`src/rtl/dino_pkg.sv`:
```
`timescale 1ns/1ps
// dino_pkg: shared screen/obstacle constants,
// scheduler FSM encoding and the obstacle type fold.
package dino_pkg;
  localparam int SCREEN_W_PX = 640;
  localparam int OBS_TYPE_W = 3;
  localparam int NUM_OBS_TYPES = 6;

  typedef enum logic [1:0] {
    ST_IDLE,
    ST_RUN,
    ST_FROZEN
  } state_t;

  // fold the 3 LFSR bits onto the 6 legal types
  function automatic logic [OBS_TYPE_W-1:0] fold_type(
    input logic [2:0] r
  );
    logic [2:0] lim;
    lim = 3'(NUM_OBS_TYPES);
    return (r < lim) ? r : r - 3'd4;
  endfunction
endpackage

```
`src/rtl/obstacle_scheduler_if.sv`:
```
`timescale 1ns/1ps
// obstacle_scheduler_if: game control in,
// packed obstacle slot state out.
interface obstacle_scheduler_if #(
  parameter int NUM_OBS = 3,
  parameter int POS_W = 8
);
  logic i_game_tick;
  logic i_game_start;
  logic i_game_frozen;
  logic [7:0] i_rng;
  logic [NUM_OBS*POS_W-1:0] o_obs_pos;
  logic [NUM_OBS*3-1:0] o_obs_type;
  logic [NUM_OBS-1:0] o_obs_active;
  logic [2:0] o_speed;
  logic o_spawn_pulse;

  modport master (
    output i_game_tick,
    output i_game_start,
    output i_game_frozen,
    output i_rng,
    input o_obs_pos,
    input o_obs_type,
    input o_obs_active,
    input o_speed,
    input o_spawn_pulse
  );

  modport slave (
    input i_game_tick,
    input i_game_start,
    input i_game_frozen,
    input i_rng,
    output o_obs_pos,
    output o_obs_type,
    output o_obs_active,
    output o_speed,
    output o_spawn_pulse
  );
endinterface

```
`src/rtl/obstacle_scheduler_slot.sv`:
```
`timescale 1ns/1ps
// obstacle_slot: one obstacle channel; spawns at
// the right edge and walks left by speed per tick.
module obstacle_slot
  import dino_pkg::*;
#(
  parameter int POS_W = 8,
  parameter int GEN_LINE = 70,
  parameter int OFFSCREEN = 160
) (
  input  logic clk,
  input  logic rst,
  input  logic clear,
  input  logic tick_en,
  input  logic [2:0] speed,
  input  logic spawn_en,
  input  logic [OBS_TYPE_W-1:0] spawn_type,
  output logic [POS_W-1:0] pos,
  output logic [OBS_TYPE_W-1:0] obs_type,
  output logic active,
  output logic beyond
);
  localparam logic [POS_W-1:0] OFF_P = POS_W'(OFFSCREEN);
  localparam logic [POS_W-1:0] GEN_P = POS_W'(GEN_LINE);

  logic [POS_W-1:0] spd_w;

  assign spd_w = {{(POS_W-3){1'b0}}, speed};

  // slot still right of the spawn line blocks new spawns
  assign beyond = active && (pos > GEN_P);

  // spawn, move or expire the slot on a running tick
  always_ff @(posedge clk or posedge rst) begin
    if (rst) begin
      pos <= OFF_P;
      obs_type <= '0;
      active <= 1'b0;
    end else if (clear) begin
      pos <= OFF_P;
      obs_type <= '0;
      active <= 1'b0;
    end else if (spawn_en) begin
      pos <= OFF_P - 1'b1;
      obs_type <= spawn_type;
      active <= 1'b1;
    end else if (tick_en && active) begin
      if (pos >= spd_w) begin
        pos <= pos - spd_w;
      end else begin
        pos <= OFF_P;
        active <= 1'b0;
      end
    end
  end
endmodule

```
`src/rtl/obstacle_scheduler.sv`:
```
`timescale 1ns/1ps
// obstacle_scheduler: NUM_OBS obstacle slots with LFSR
// spawning, a randomised holdoff and ramping speed.
module obstacle_scheduler
  import dino_pkg::*;
#(
  parameter int CONV = 2,
  parameter int NUM_OBS = 3,
  parameter int GEN_LINE = 70,
  parameter int MIN_GAP = 40,
  parameter int SPEED_INIT = 1,
  parameter int SPEED_MAX = 4,
  parameter int RAMP_TICKS = 600
) (
  input logic clk,
  input logic rst,
  obstacle_scheduler_if.slave bus
);
  localparam int POS_W = 10 - CONV;
  localparam int OFFSCREEN = SCREEN_W_PX >> CONV;
  localparam int IDX_W = (NUM_OBS > 1) ? $clog2(NUM_OBS) : 1;
  localparam int HOLD_W = $clog2(MIN_GAP + 32) + 1;
  localparam int RAMP_W = $clog2(RAMP_TICKS + 1);
  localparam logic [2:0] SPD_INIT = 3'(SPEED_INIT);
  localparam logic [2:0] SPD_MAX = 3'(SPEED_MAX);
  localparam logic [HOLD_W-1:0] GAP = HOLD_W'(MIN_GAP);
  localparam logic [RAMP_W-1:0] RAMP_END = RAMP_W'(RAMP_TICKS - 1);

  state_t state, state_nxt;
  logic clear, run_tick, spawn_go, free_any;
  logic [IDX_W-1:0] free_idx;
  logic [NUM_OBS-1:0] active, beyond, spawn_vec;
  logic [NUM_OBS*POS_W-1:0] pos_all;
  logic [NUM_OBS*3-1:0] type_all;
  logic [OBS_TYPE_W-1:0] spawn_type;
  logic [HOLD_W-1:0] holdoff_q;
  logic [RAMP_W-1:0] ramp_q;
  logic [2:0] speed_q;
  logic pulse_q;

  assign spawn_type = fold_type(bus.i_rng[2:0]);

  // game state register
  always_ff @(posedge clk or posedge rst) begin
    if (rst) state <= ST_IDLE;
    else state <= state_nxt;
  end

  // start wins over tick/frozen; only RUN ticks count
  always_comb begin
    state_nxt = state;
    clear = 1'b0;
    run_tick = 1'b0;
    if (bus.i_game_start) begin
      state_nxt = ST_RUN;
      clear = 1'b1;
    end else begin
      unique case (state)
        ST_IDLE: state_nxt = ST_IDLE;
        ST_RUN: begin
          if (bus.i_game_frozen) state_nxt = ST_FROZEN;
          else run_tick = bus.i_game_tick;
        end
        ST_FROZEN: begin
          if (!bus.i_game_frozen) state_nxt = ST_RUN;
        end
        default: state_nxt = ST_IDLE;
      endcase
    end
  end

  // lowest-index free slot from the pre-tick mask
  always_comb begin
    free_any = 1'b0;
    free_idx = '0;
    for (int i = NUM_OBS - 1; i >= 0; i--) begin
      if (!active[i]) begin
        free_any = 1'b1;
        free_idx = IDX_W'(i);
      end
    end
  end

  assign spawn_go = run_tick && (holdoff_q == '0)
                    && free_any && !(|beyond);

  for (genvar g = 0; g < NUM_OBS; g++) begin : g_slot
    assign spawn_vec[g] = spawn_go && (free_idx == IDX_W'(g));

    obstacle_slot #(
      .POS_W(POS_W),
      .GEN_LINE(GEN_LINE),
      .OFFSCREEN(OFFSCREEN)
    ) u_slot (
      .clk(clk),
      .rst(rst),
      .clear(clear),
      .tick_en(run_tick),
      .speed(speed_q),
      .spawn_en(spawn_vec[g]),
      .spawn_type(spawn_type),
      .pos(pos_all[g*POS_W +: POS_W]),
      .obs_type(type_all[g*3 +: 3]),
      .active(active[g]),
      .beyond(beyond[g])
    );
  end

  // holdoff, speed ramp and spawn pulse
  always_ff @(posedge clk or posedge rst) begin
    if (rst) begin
      holdoff_q <= '0;
      ramp_q <= '0;
      speed_q <= SPD_INIT;
      pulse_q <= 1'b0;
    end else begin
      pulse_q <= spawn_go;
      if (clear) begin
        holdoff_q <= '0;
        ramp_q <= '0;
        speed_q <= SPD_INIT;
      end else if (run_tick) begin
        if (spawn_go)
          holdoff_q <= GAP + {{(HOLD_W-5){1'b0}}, bus.i_rng[7:3]};
        else if (holdoff_q != '0)
          holdoff_q <= holdoff_q - 1'b1;
        if (ramp_q == RAMP_END) begin
          ramp_q <= '0;
          if (speed_q < SPD_MAX) speed_q <= speed_q + 3'd1;
        end else begin
          ramp_q <= ramp_q + 1'b1;
        end
      end
    end
  end

  assign bus.o_obs_pos = pos_all;
  assign bus.o_obs_type = type_all;
  assign bus.o_obs_active = active;
  assign bus.o_speed = speed_q;
  assign bus.o_spawn_pulse = pulse_q;
endmodule

```
`src/flat_wrapper.sv`:
```
// flat-port wrapper written by rule: the top's interface ports become plain ports
module obstacle_scheduler_flat import dino_pkg::*;
#(
  parameter int CONV = 2,
  parameter int NUM_OBS = 3,
  parameter int GEN_LINE = 70,
  parameter int MIN_GAP = 40,
  parameter int SPEED_INIT = 1,
  parameter int SPEED_MAX = 4,
  parameter int RAMP_TICKS = 600
)
  (clk, rst, bus_i_game_tick, bus_i_game_start, bus_i_game_frozen, bus_i_rng, bus_o_obs_pos, bus_o_obs_type, bus_o_obs_active, bus_o_speed, bus_o_spawn_pulse);
  obstacle_scheduler_if #(.NUM_OBS(NUM_OBS), .POS_W(8)) bus_i ();
  input logic clk;
  input logic rst;
  input wire logic [$bits(bus_i.i_game_tick)-1:0] bus_i_game_tick;
  input wire logic [$bits(bus_i.i_game_start)-1:0] bus_i_game_start;
  input wire logic [$bits(bus_i.i_game_frozen)-1:0] bus_i_game_frozen;
  input wire logic [$bits(bus_i.i_rng)-1:0] bus_i_rng;
  output wire logic [$bits(bus_i.o_obs_pos)-1:0] bus_o_obs_pos;
  output wire logic [$bits(bus_i.o_obs_type)-1:0] bus_o_obs_type;
  output wire logic [$bits(bus_i.o_obs_active)-1:0] bus_o_obs_active;
  output wire logic [$bits(bus_i.o_speed)-1:0] bus_o_speed;
  output wire logic [$bits(bus_i.o_spawn_pulse)-1:0] bus_o_spawn_pulse;
  assign bus_i.i_game_tick = bus_i_game_tick;
  assign bus_i.i_game_start = bus_i_game_start;
  assign bus_i.i_game_frozen = bus_i_game_frozen;
  assign bus_i.i_rng = bus_i_rng;
  assign bus_o_obs_pos = bus_i.o_obs_pos;
  assign bus_o_obs_type = bus_i.o_obs_type;
  assign bus_o_obs_active = bus_i.o_obs_active;
  assign bus_o_speed = bus_i.o_speed;
  assign bus_o_spawn_pulse = bus_i.o_spawn_pulse;
  obstacle_scheduler #(.CONV(CONV), .NUM_OBS(NUM_OBS), .GEN_LINE(GEN_LINE), .MIN_GAP(MIN_GAP), .SPEED_INIT(SPEED_INIT), .SPEED_MAX(SPEED_MAX), .RAMP_TICKS(RAMP_TICKS)) u_core (.clk(clk), .rst(rst), .bus(bus_i));
endmodule
```
`config.mk`:
```
export PLATFORM = asap7
export DESIGN_NAME = obstacle_scheduler_flat
export DESIGN_NICKNAME = d
export VERILOG_FILES = /design/src/rtl/dino_pkg.sv /design/src/rtl/obstacle_scheduler_if.sv /design/src/rtl/obstacle_scheduler_slot.sv /design/src/rtl/obstacle_scheduler.sv /design/src/flat_wrapper.sv
export SDC_FILE = /design/constraint.sdc
export NUM_CORES = 1
export LEC_CHECK = 0
export BUFFER_PORTS_ARGS = -buffer_cell BUFx2_ASAP7_75t_R
export CAP_MARGIN = 20
export CORE_UTILIZATION = 43
export CORNER = WC
export CTS_CLUSTER_DIAMETER = 5
export DETAILED_ROUTE_END_ITERATION = 8
export GPL_ROUTABILITY_DRIVEN = 0
export PLACE_DENSITY_LB_ADDON = 0.25
export RECOVER_POWER = 25
export SYNTH_ARGS = -nofsm -noshare
export SYNTH_HDL_FRONTEND = slang
export SYNTH_SLANG_ARGS = --single-unit
```
`constraint.sdc`:
```
# times in ps, capacitances in fF
create_clock -name clk -period 671 [get_ports clk]
set_input_delay 67.1 -clock clk [delete_from_list [all_inputs] [get_ports clk]]
set_output_delay 67.1 -clock clk [all_outputs]
set_load 1 [all_outputs]
```
Word-level counts from Yosys, hierarchy flattened
Index checks and enable logic that the tools add are counted.
{"block": "word_totals", "inputBits": 13, "register_bits": 60, "word_cells": 129}
{"block": "classes", "n_mux": 56, "add_sub_neg": 8, "reduce_logical": 33, "magnitude_cmp": 8, "n_eq_ne": 10}
{"op": "8-bit two-way mux", "count": 16}
{"op": "3-bit two-way mux", "count": 11}
{"op": "10-bit two-way mux", "count": 3}
{"op": "8-bit by 3-bit >= comparator with 1-bit output", "count": 3}
{"op": "8-bit by 7-bit > comparator with 1-bit output, second input constant", "count": 3}
{"op": "8-bit by 3-bit subtractor with 8-bit output", "count": 3}
{"op": "1-bit two-way mux", "count": 19}
{"op": "1-bit logical AND", "count": 12}
{"op": "2-bit two-way mux", "count": 6}
{"op": "2-bit nonzero test", "count": 6}
{"op": "3-bit nonzero test", "count": 4}
{"op": "10-bit by 1-bit adder with 10-bit output, second input constant", "count": 1}
{"op": "10-bit equality test, second input constant", "count": 1}
{"op": "2-bit AND reduction", "count": 5}
{"op": "3-bit by 2-bit inequality test with 1-bit output, second input constant", "count": 3}
{"op": "8-bit zero test", "count": 1}
{"op": "8-bit nonzero test", "count": 1}
{"op": "8-bit by 1-bit subtractor with 8-bit output, second input constant", "count": 1}
{"op": "6-bit by 5-bit adder with 7-bit output, first input constant", "count": 1}
{"op": "3-bit < comparator, second input constant", "count": 2}
{"op": "3-bit inequality test, second input constant", "count": 2}
{"op": "2-bit by 1-bit equality test with 1-bit output, second input constant", "count": 2}
{"op": "2-bit equality test, second input constant", "count": 2}
{"op": "2-bit case mux with 2 select lines", "count": 1}
{"op": "other kinds (6)", "count": 6}

Longest topological paths before layout
Gate-level depths: netlist of run 1.
{"block": "depth", "word_depth": 9, "ltp_mapped": 10, "mapped_depth_nobuf": 10}

Modules after synthesis
A second synthesis of run 1 with hierarchy kept.
{"block": "unflattened", "cells_unflattened": 439, "area_unflattened_um2": 60.230}
{"mod": "obstacle_slot", "area_per_inst_um2": 13.035, "cells_each": 95, "instances": 3, "seq_area_each_um2": 4.549}
{"mod": "obstacle_scheduler", "area_per_inst_um2": 21.126, "cells_each": 154, "instances": 1, "seq_area_each_um2": 9.098}

Least setup slack after synthesis of run 1
OpenSTA, ideal clock, no wires.
{"block": "synth_path", "path_kind": "reg2reg", "from": "reg u_core.speed_q[0], in the netlist u_core.bus.o_speed[0]", "to": "reg u_core.g_slot[1].u_slot.pos[0]", "arrival_time_ps": 538.0, "path_slack_ps": 98.3, "stages_incl_launch_ff": 11, "synth_period_minus_slack_ps": 572.7, "required_ps": 636.3, "cell_sequence": "DFFASRHQNx1 -> INVx1 -> AND2x2 -> FAx1 -> FAx1 -> AND3x1 -> AND4x1 -> OR3x1 -> OR3x1 -> OAI21x1 -> AO21x1"}
{"block": "synth_between", "elab_chain_cells": 5}
{"element": "start: declaration", "line_no": "obstacle_scheduler.sv:38", "rtl": "logic [2:0] speed_q;"}
{"element": "start signal: assignment", "line_no": "obstacle_scheduler.sv:129", "rtl": "if (speed_q < SPD_MAX) speed_q <= speed_q + 3'd1;"}
{"element": "8-bit by 3-bit subtractor with 8-bit output / 8-bit by 3-bit >= comparator with 1-bit output (equally long branches)", "line_no": "obstacle_scheduler_slot.sv:49, obstacle_scheduler_slot.sv:48"}
{"element": "8-bit two-way mux *", "line_no": "obstacle_scheduler_slot.sv:48", "rtl": "if (pos >= spd_w) begin"}
{"element": "8-bit two-way mux *", "line_no": "obstacle_scheduler_slot.sv:47", "rtl": "end else if (tick_en && active) begin"}
{"element": "8-bit two-way mux *", "line_no": "obstacle_scheduler_slot.sv:43", "rtl": "end else if (spawn_en) begin"}
{"element": "8-bit two-way mux *", "line_no": "obstacle_scheduler_slot.sv:39", "rtl": "end else if (clear) begin"}
{"element": "end signal: assignment", "line_no": "obstacle_scheduler_slot.sv:44", "rtl": "pos <= OFF_P - 1'b1;"}
{"element": "end signal: assignment", "line_no": "obstacle_scheduler_slot.sv:49", "rtl": "pos <= pos - spd_w;"}
{"element": "end: declaration", "line_no": "obstacle_scheduler_slot.sv:18", "rtl": "output logic [POS_W-1:0] pos,"}
Every way passes the cells marked *; elsewhere a longest branch is shown, timed or not. The select of a mux whose other input is x is not followed.
A chain may end at the register's enable or synchronous reset.

Final worst setup path of run 1
Same ends and word-level chain as after synthesis.

==> results.py, run 1 <==
metrics = {
    "global_routing": {
        "busiest_layer": "M2",
        "grt_max_degree": 34,
        "m2_usage_pct": 17.5,
        "grt_pass1_wl_um": 1800,
        "overflow": 0,
        "grt_pass1_vias": 3796,
        "grtUsagem4_pct": 3.01,
        "m3_usage_pct": 15.7,
        "gr-usage-all-layers_pct": 8.04,
    },
    "worst_hold_path": {
        "hold_depth": 3,
        "whs_endpoint": "u_core.holdoff_q[0]",
        "hp-class": "input pin to flop",
        "worstHoldStart": "bus_i_rng[3]",
    },
    "yosys": {
        "synth_top_area_share_pct": 41.9,
        "synthFlopType": "DFFASRHQNx1",
        "netlist_area_um2": 54.3,
        "synth_area_leaders": "DFFASRHQNx1 (42%), INVx1 (5.2%), OA21x2 (4.3%)",
        "yosysMostFrequentCell": "INVx1",
        "synth_area_leader_cell": "DFFASRHQNx1",
        "ys_seq_area_share_pct": 41.9,
        "yosysWarnings": 1,
        "ys_types": 40,
        "synth_seq_cells": 60,
        "ys_top_cells_by_count": "INVx1 (64), DFFASRHQNx1 (60), AND2x2 (23), AND3x1 (23), OA21x2 (23)",
        "avgSynthCellArea_um2": 0.137,
        "async_reset_ff_share_pct": 100,
        "synthCells": 397,
    },
    "critical_path": {
        "rr_endpoint": "u_core.g_slot[1].u_slot.pos[0]",
        "rr_startpoint": "u_core.bus.o_speed[0]",
        "cp.required_ps": 733,
        "path_max_fanout": 5,
        "reg2reg_depth": 10,
        "arrival_ps": 652,
        "regToRegSetupSlack_ps": 81,
        "startpoint_type": "flop",
        "critical_path_class": "flop to flop",
        "end_kind": "flop",
    },
    "pwr": {
        "switchingPower_mw": 0.0597,
        "p_sw_share_pct": 34.0,
        "p_leak_nw": 713,
        "p_int_mw": 0.115,
        "clkPwrFrac_pct": 38.6,
        "ir_worst_vdd_v": 0.00188,
        "combPwrFrac_pct": 26.5,
        "fin_total_pwr_mw": 0.176,
        "power_frac_seq_pct": 34.9,
        "power.density_nw_per_um2": 2770,
    },
    "clock_network": {
        "cts_resized": 0,
        "clk_transition_reported_paths_ps": 30,
        "root_buffer": "BUFx4",
        "cts_tree": "done",
        "cts_setup_buffers": 0,
        "cts_buffers": 9,
        "h-tree-depth": 3,
        "cts_hold_buf": 1,
        "cts_sinks": 60,
        "insertion_delay_ps": 91,
        "cts_buffer_depth": 2,
    },
    "run_status": {
        "failed_checks": "max-slew violations",
        "run_status": "complete, but fails checks",
    },
    "timing": {
        "fmax_ghz": 1.70,
        "slew_viol_final": 34,
        "slew_headroom_pct": -40.6,
        "finalHoldViolCount": 0,
        "tns_ps": 0,
        "fin_crit_ps": 590,
        "finClkSkew_ps": 5.70,
        "rsz0062_at_grt": "no",
        "min_period_over_period_pct": 87.9,
        "worst_slew_pin_slew_ps": 450,
        "setup_viol": 0,
    },
    "routing": {
        "vias": 3968,
        "routedWlPerCell_um": 1.87,
        "routed_wl_um": 1100,
        "drt_iter0_markers": 78,
        "first_pass_iters": 4,
        "ant_nets": 0,
        "drc": 0,
        "drt-vias-per-instance": 6.74,
    },
    "placed_design": {
        "port_buffers": 52,
        "hpwl_um": 802,
    },
    "die": {
        "die-area_um2": 175,
        "initial_core_util_pct": 43.9,
        "rows": 41,
        "die_w_um": 13.2,
        "core_um2": 124,
        "ios": 53,
        "die_y_um": 13.2,
    },
    "final_layout": {
        "layout.nets": 521,
        "synthToLayoutAreaGrowth_pct": 16.8,
        "diodes": 0,
        "drive_gt1_share_pct": 31.6,
    },
    "job": {
        "max-cap-violations": 0,
    },
}
## routing by layer
| metal | vias to the layer above | routed length (µm) |
|---|---|---|
| M3 | 235 | 535 |
| M2 | 2216 | 409 |
| M7 | - | 0 |
| M5 | 0 | 44 |
| M4 | 43 | 110 |
| M1 | 1474 | - |
| M6 | 0 | 0 |
## through the flow
stage | hold WS [ps] | util [%] | instance area [µm²] | std cells | worst slack (ps)
global route | 3.27 | 51.3 | 63.5 | 589 | 62.6
detailed placement | 88.8 | 49.8 | 61.6 | 572 | 85.8
CTS | 4.19 | 51.4 | 63.6 | 589 | 82.5
global placement | 87.5 | 49.8 | 61.6 | 572 | 92.1
finish | 8.33 | 51.3 | 63.5 | 589 | 81.1
floorplan | 68.8 | - | 56.9 | 456 | 98.3
## cell usage in the layout (no fill, tap or decap), drive strengths merged
master      n
BUF        76
INV        65
DFFASRHQN  60
TIEHI      60
AND3       23
OA21       23
AND2       23
OR3        22
AO21       22
NAND2      20
OAI21      14
NOR2       11
AOI21      11
XNOR2       9
OR2         9
OAI22       8
AND4        8
FA          6
OR4         6
OA211       5
AND5        5
AOI211      4
AO32        3
AO221       3
OR5         3
OA22        2
OA31        2
XOR2        2
NAND3       1
AO33        1
## flip-flops by register name, indices dropped and copies added, names as in the netlist
register                       count
u_core.ramp_q                     10
u_core.state                       2
u_core.bus.o_spawn_pulse           1
u_core.bus.o_speed                 3
u_core.g_slot.u_slot.pos          24
u_core.g_slot.u_slot.active        3
u_core.holdoff_q                   8
u_core.g_slot.u_slot.obs_type      9
## worst max-delay path by stage
| stage | start | endpoint | slack (ps) |
|---|---|---|---|
| after global placement | u_core.bus.o_speed[0] | u_core.g_slot[1].u_slot.pos[0] | 92 |
| final | u_core.bus.o_speed[0] | u_core.g_slot[1].u_slot.pos[0] | 81 |
| after detailed placement | u_core.bus.o_speed[0] | u_core.g_slot[1].u_slot.pos[0] | 86 |
| after floorplan | u_core.bus.o_speed[0] | u_core.g_slot[1].u_slot.pos[0] | 98 |
| after global routing | u_core.bus.o_speed[0] | u_core.g_slot[1].u_slot.pos[0] | 63 |
| after CTS | u_core.bus.o_speed[0] | u_core.g_slot[1].u_slot.pos[0] | 83 |
## power groups by stage
stage	combinational, mW	clock [mW]	sequential, mW
after floorplan	0.0404	0	0.0620
after global placement	0.0461	0	0.0627
after detailed placement	0.0465	0	0.0628
after CTS	0.0468	0.0686	0.0614
after global routing	0.0494	0.0718	0.0618
final	0.0466	0.0678	0.0614
## critical path, cell delays in order, from the launching register on
cell and delay [ps]:
DFFASRHQNx1 105, INVx1 42, AND2x2 45, FAx1 40, FAx1 64, AND3x1 49
AND4x1 38, OR3x1 73, OR3x1 58, OAI21x1 14, AO21x1 32
## kinds of logic (layout without fill, tap and decap cells)
group                      Yosys count  after routing  share of synthesized area, %
buffers and inverters               90            141                          9.10
and+or+nand+nor                    131            131                          22.6
DFF                                 60             60                          41.9
xor gates and xnor gates            11             11                          3.25
other                                1             60                        0.0805
adders and majority gates            6              6                          2.25
AOI/OAI and AO/OA                   98             98                          20.8
## final cells by class
| type | count | area [µm²] |
|---|---|---|
| repair buffers | 60 | 4.37 |
| well taps | 82 | 2.39 |
| inverters | 65 | 2.86 |
| flip-flops and latches | 60 | 22.7 |
| clock buffers | 16 | 1.87 |
| multi-input cells | 246 | 26.6 |
| tie cells | 60 | 2.62 |
| fillers | 664 | 60.3 |
(Power assumes the default switching activity.)
==> run 2, diff against run 1 <==
- BUFFER_PORTS_ARGS: -buffer_cell BUFx2_ASAP7_75t_R -> -buffer_cell BUFx4_ASAP7_75t_R
- clock period: 671 -> 700 ps (I/O delays scaled with it)
==> results.py, run 2 (synthesis gave the netlist of run 1 again) <==
metrics = {
    "pwr": {
        "ir_worst_vdd_v": 0.00154,
        "power.density_nw_per_um2": 2620,
        "p_leak_nw": 786,
        "fin_total_pwr_mw": 0.170,
    },
    "clock_network": {
        "insertion_delay_ps": 90,
        "cts_tree": "done",
        "cts_buffer_depth": 2,
        "h-tree-depth": 3,
        "cts_buffers": 9,
        "cts_setup_buffers": 0,
        "cts_hold_buf": 0,
        "cts_resized": 0,
        "root_buffer": "BUFx4",
        "cts_sinks": 60,
        "clk_transition_reported_paths_ps": 30,
    },
    "global_routing": {
        "gr-usage-all-layers_pct": 7.92,
        "m3_usage_pct": 15.2,
        "grtUsagem4_pct": 2.25,
        "overflow": 0,
        "grt_pass1_wl_um": 1800,
        "grt_pass1_vias": 3729,
        "busiest_layer": "M2",
        "m2_usage_pct": 18.2,
        "grt_max_degree": 34,
    },
    "final_layout": {
        "drive_gt1_share_pct": 31.0,
        "largest_register_ff_count": 24,
        "multi_input_area_um2": 26.6,
        "final_common_cell": "INVx1",
        "regArea_um2": 22.7,
        "synthToLayoutAreaGrowth_pct": 19.1,
        "layout.nets": 518,
        "layout_common_cells": "INVx1 (64), BUFx4 (61), DFFASRHQNx1 (60), TIEHIx1 (60)",
        "diodes": 0,
        "fill_cells": 664,
        "top_regs": "u_core.g_slot.u_slot.pos x24, u_core.ramp_q x10, u_core.g_slot.u_slot.obs_type x9",
        "final_cell_count_no_fill": 585,
        "top_register": "u_core.g_slot.u_slot.pos",
    },
    "run_status": {
        "failed_checks": "max-slew violations",
        "run_status": "complete, but fails checks",
    },
    "critical_path": {
        "cpPeakStageDelay_ps": 103,
        "cp_slowest_cell": "DFFASRHQNx1",
        "cpLargestDelayFamily": "simple AND/OR/NAND/NOR gates",
        "path_max_fanout": 8,
        "end_kind": "flop",
        "cp.required_ps": 760,
        "critical_path_class": "flop to flop",
        "crit_chain": "INVx1 -> AND2x2 -> FAx1 -> FAx1 -> AND3x1 -> AND4x1 -> OR3x1 -> OR3x1 -> OAI21x1 -> AO21x1",
        "crit_buf_inv": 1,
        "startpoint_type": "flop",
        "arrival_ps": 676,
    },
    "placed_design": {
        "hpwl_um": 801,
        "port_buffers": 52,
        "dp.cells": 570,
        "preCtsSetupSlack_ps": 87.7,
    },
    "routing": {
        "first_pass_iters": 4,
        "routed_wl_um": 1110,
        "routedWlPerCell_um": 1.90,
        "drc": 0,
        "vias": 3994,
        "drt-vias-per-instance": 6.83,
        "ant_nets": 0,
        "drt_iter0_markers": 116,
    },
    "timing": {
        "finClkSkew_ps": 6.02,
        "min_period_over_period_pct": 87.9,
        "setup_ws_ps": 84.6,
        "finalHoldViolCount": 0,
        "fmax_ghz": 1.62,
        "worst_slew_pin_slew_ps": 384,
        "timing.hold.ws_ps": 19.0,
        "tns_ps": 0,
        "setup_viol": 0,
        "slew_viol_final": 29,
        "rsz0062_at_grt": "no",
        "fin_crit_ps": 615,
        "slew_headroom_pct": -20.0,
    },
    "job": {
        "max-cap-violations": 0,
    },
    "die": {
        "die_w_um": 13.2,
        "ios": 53,
        "initial_core_util_pct": 43.9,
        "die-area_um2": 175,
        "rows": 41,
        "core_um2": 124,
        "die_y_um": 13.2,
    },
    "worst_hold_path": {
        "hp-class": "input pin to flop",
    },
}
==> run 2: layer usage <==
metal,routed length [µm],part of all wire [%]
M4,94,8.4
M3,542,49
M7,0,0
M2,431,39
M5,45,4.0
M6,0,0
==> run 2: power by group <==
part	switching (mW)	internal, mW	leakage, nW
registers	0.00502	0.0542	120
logic	0.0244	0.0205	634
clock network	0.0277	0.0370	31.8
total	0.0571	0.112	786
==> run 2: final cells by class <==
cell class	instances	area share (%)
timing repair buffer	57	8.77
inverter	65	4.42
tie	60	4.06
tap	82	3.70
sequential	60	35.2
clock buffer	15	2.82
multi-input combinational	246	41.1
==> run 2: path summary, 6_finish.rpt <==
path	from	endpoint	slack, ps	cells past startpoint
min in group asynchronous	rst	u_core.holdoff_q[7]	94	2
worst max register to register	u_core.bus.o_speed[0]	u_core.g_slot[1].u_slot.pos[0]	85	10
worst min register to register	u_core.holdoff_q[4]	u_core.holdoff_q[4]	90	1
worst min-delay path	bus_i_game_frozen	u_core.state[1]	19	2
worst max-delay path	u_core.bus.o_speed[0]	u_core.g_slot[1].u_slot.pos[0]	85	10
max in group asynchronous	rst	u_core.g_slot[2].u_slot.pos[7]	293	3
==> run 2: through the flow <==
stage	area (µm²)	util, %
6_report	64.7	52.3
2_1_floorplan	56.9	-
5_1_grt	64.7	52.3
3_3_place_gp	63.0	50.9
4_1_cts	64.8	52.4
3_5_place_dp	63.0	50.9
==> run 3, diff against run 2 <==
==> constraint.sdc (replaced) <==
# times in ps, capacitances in fF
create_clock -name clk -period 700 [get_ports clk]
set_input_delay 35 -clock clk [delete_from_list [all_inputs] [get_ports clk]]
set_output_delay 35 -clock clk [all_outputs]
set_load 1 [all_outputs]
==> results.py, run 3 (synthesis gave the netlist of run 1 again) <==
metrics = {
    "run_status": {
        "run_status": "complete, but fails checks",
        "failed_checks": "max-slew violations",
    },
    "timing": {
        "tns_ps": 0,
        "slew_headroom_pct": -49.6,
        "finClkSkew_ps": 5.52,
        "finalHoldViolCount": 0,
        "fin_crit_ps": 611,
        "setup_ws_ps": 88.9,
        "rsz0062_at_grt": "no",
        "min_period_over_period_pct": 87.3,
        "worst_slew_pin_slew_ps": 479,
        "fmax_ghz": 1.64,
        "setup_viol": 0,
        "slew_viol_final": 35,
    },
    "clock_network": {
        "cts_buffers": 9,
        "cts_buffer_depth": 2,
        "cts_tree": "done",
        "root_buffer": "BUFx4",
        "clk_transition_reported_paths_ps": 33,
        "cts_resized": 0,
        "insertion_delay_ps": 91,
        "cts_sinks": 60,
        "cts_setup_buffers": 0,
        "h-tree-depth": 3,
    },
    "final_layout": {
        "top_register": "u_core.g_slot.u_slot.pos",
        "regArea_um2": 22.7,
        "largest_register_ff_count": 24,
        "multi_input_area_um2": 26.6,
        "diodes": 0,
        "fill_cells": 678,
        "drive_gt1_share_pct": 31.8,
        "top_regs": "u_core.g_slot.u_slot.pos x24, u_core.ramp_q x10, u_core.g_slot.u_slot.obs_type x9",
        "layout_common_cells": "INVx1 (64), BUFx4 (61), DFFASRHQNx1 (60), TIEHIx1 (60)",
        "layout.nets": 523,
        "synthToLayoutAreaGrowth_pct": 19.6,
        "final_common_cell": "INVx1",
    },
    "global_routing": {
        "overflow": 0,
        "grt_pass1_wl_um": 1790,
        "grt_max_degree": 35,
        "grt_pass1_vias": 3718,
        "gr-usage-all-layers_pct": 7.87,
    },
    "die": {
        "ios": 53,
        "die_w_um": 13.2,
        "rows": 41,
        "die_y_um": 13.2,
        "initial_core_util_pct": 43.9,
        "die-area_um2": 175,
        "core_um2": 124,
    },
    "critical_path": {
        "startpoint_type": "flop",
        "critical_path_class": "flop to flop",
        "regToRegSetupSlack_ps": 89,
        "rr_endpoint": "u_core.g_slot[1].u_slot.pos[0]",
        "cp.required_ps": 785,
        "arrival_ps": 696,
        "rr_startpoint": "u_core.bus.o_speed[0]",
        "path_max_fanout": 8,
        "end_kind": "flop",
        "reg2reg_depth": 10,
    },
    "routing": {
        "ant_nets": 0,
        "drc": 0,
        "wl_m2_um": 403,
        "dr_wl_m3_um": 527,
        "vias": 3933,
        "routedWlPerCell_um": 1.83,
        "drt-vias-per-instance": 6.65,
        "wl_m4_um": 107,
        "routed_wl_um": 1080,
        "drt_iter0_markers": 96,
        "first_pass_iters": 4,
    },
    "pwr": {
        "ir_worst_vdd_v": 0.00167,
        "p_leak_nw": 787,
        "power.density_nw_per_um2": 2560,
    },
    "worst_hold_path": {
        "hp-class": "input pin to flop",
        "worstHoldStart": "bus_i_rng[6]",
        "hold_depth": 5,
        "whs_endpoint": "u_core.holdoff_q[3]",
    },
    "job": {
        "max-cap-violations": 0,
    },
    "placed_design": {
        "port_buffers": 52,
        "preCtsSetupSlack_ps": 90.8,
        "hpwl_um": 780,
    },
}
[run 3: cell types whose count changed in the layout (fill, tap and decap cells not counted)]
| cell | change |
|---|---|
| INVx3 | +4 |
| BUFx2 | +3 |
| BUFx8 | -2 |
| INVx5 | +1 |
[run 3: area by class of cell]
type                            count  area share [%]
Tie cell                           60            4.04
Clock inverter                      5           0.606
Inverter                           65            4.40
Tap cell                           82            3.68
Clock buffer                       11            2.04
Multi-Input combinational cell    246            40.9
Sequential cell                    60            35.0
Timing Repair Buffer               62            9.29
[run 3: metrics by stage]
stage	hold slack [ps]	cell area (µm²)	total power, mW	util [%]	cells
finish	7.44	65.0	0.166	52.5	591
CTS	2.38	64.9	0.167	52.4	589
detailed placement	81.2	62.8	0.106	50.8	568
global placement	80.4	62.8	0.105	50.8	568
floorplan	36.7	56.9	0.0982	-	456
global route	5.04	65.0	0.173	52.5	591
[run 3: routing by layer]
layer	part of all wire (%)	GRT usage, %
M7	0	0
M3	49	14.9
M5	4.0	3.38
M4	9.9	2.83
M6	0	0
M2	37	17.9
[run 3: how the worst max path moves through the flow]
stage                                          end  slack [ps]                  start
floorplan           u_core.g_slot[1].u_slot.pos[0]         127  u_core.bus.o_speed[0]
global placement    u_core.g_slot[1].u_slot.pos[0]         107  u_core.bus.o_speed[0]
detailed placement  u_core.g_slot[1].u_slot.pos[0]          91  u_core.bus.o_speed[0]
CTS                 u_core.g_slot[1].u_slot.pos[0]          89  u_core.bus.o_speed[0]
global route        u_core.g_slot[1].u_slot.pos[0]          66  u_core.bus.o_speed[0]
finish              u_core.g_slot[1].u_slot.pos[0]          89  u_core.bus.o_speed[0]
[run 3: timing repair]
action                                 in CTS  in global routing
endpoints found under the hold margin      33                  2
setup endpoints to repair                   0                  0
hold buffers                                5                  2
[run 3: critical path, cell delays in order (launching register included)]
cell	delay [ps]
DFFASRHQNx1	110
INVx1	64
AND2x2	47
FAx1	31
FAx1	73
AND3x1	61
AND4x1	61
OR3x1	63
OR3x1	44
OAI21x1	17
AO21x1	32
[run 3: power by group]
group          leakage (nW)  switching (mW)  internal [mW]
Combinational           638          0.0242         0.0208
Clock                  29.3          0.0316         0.0300
Sequential              120         0.00490         0.0541
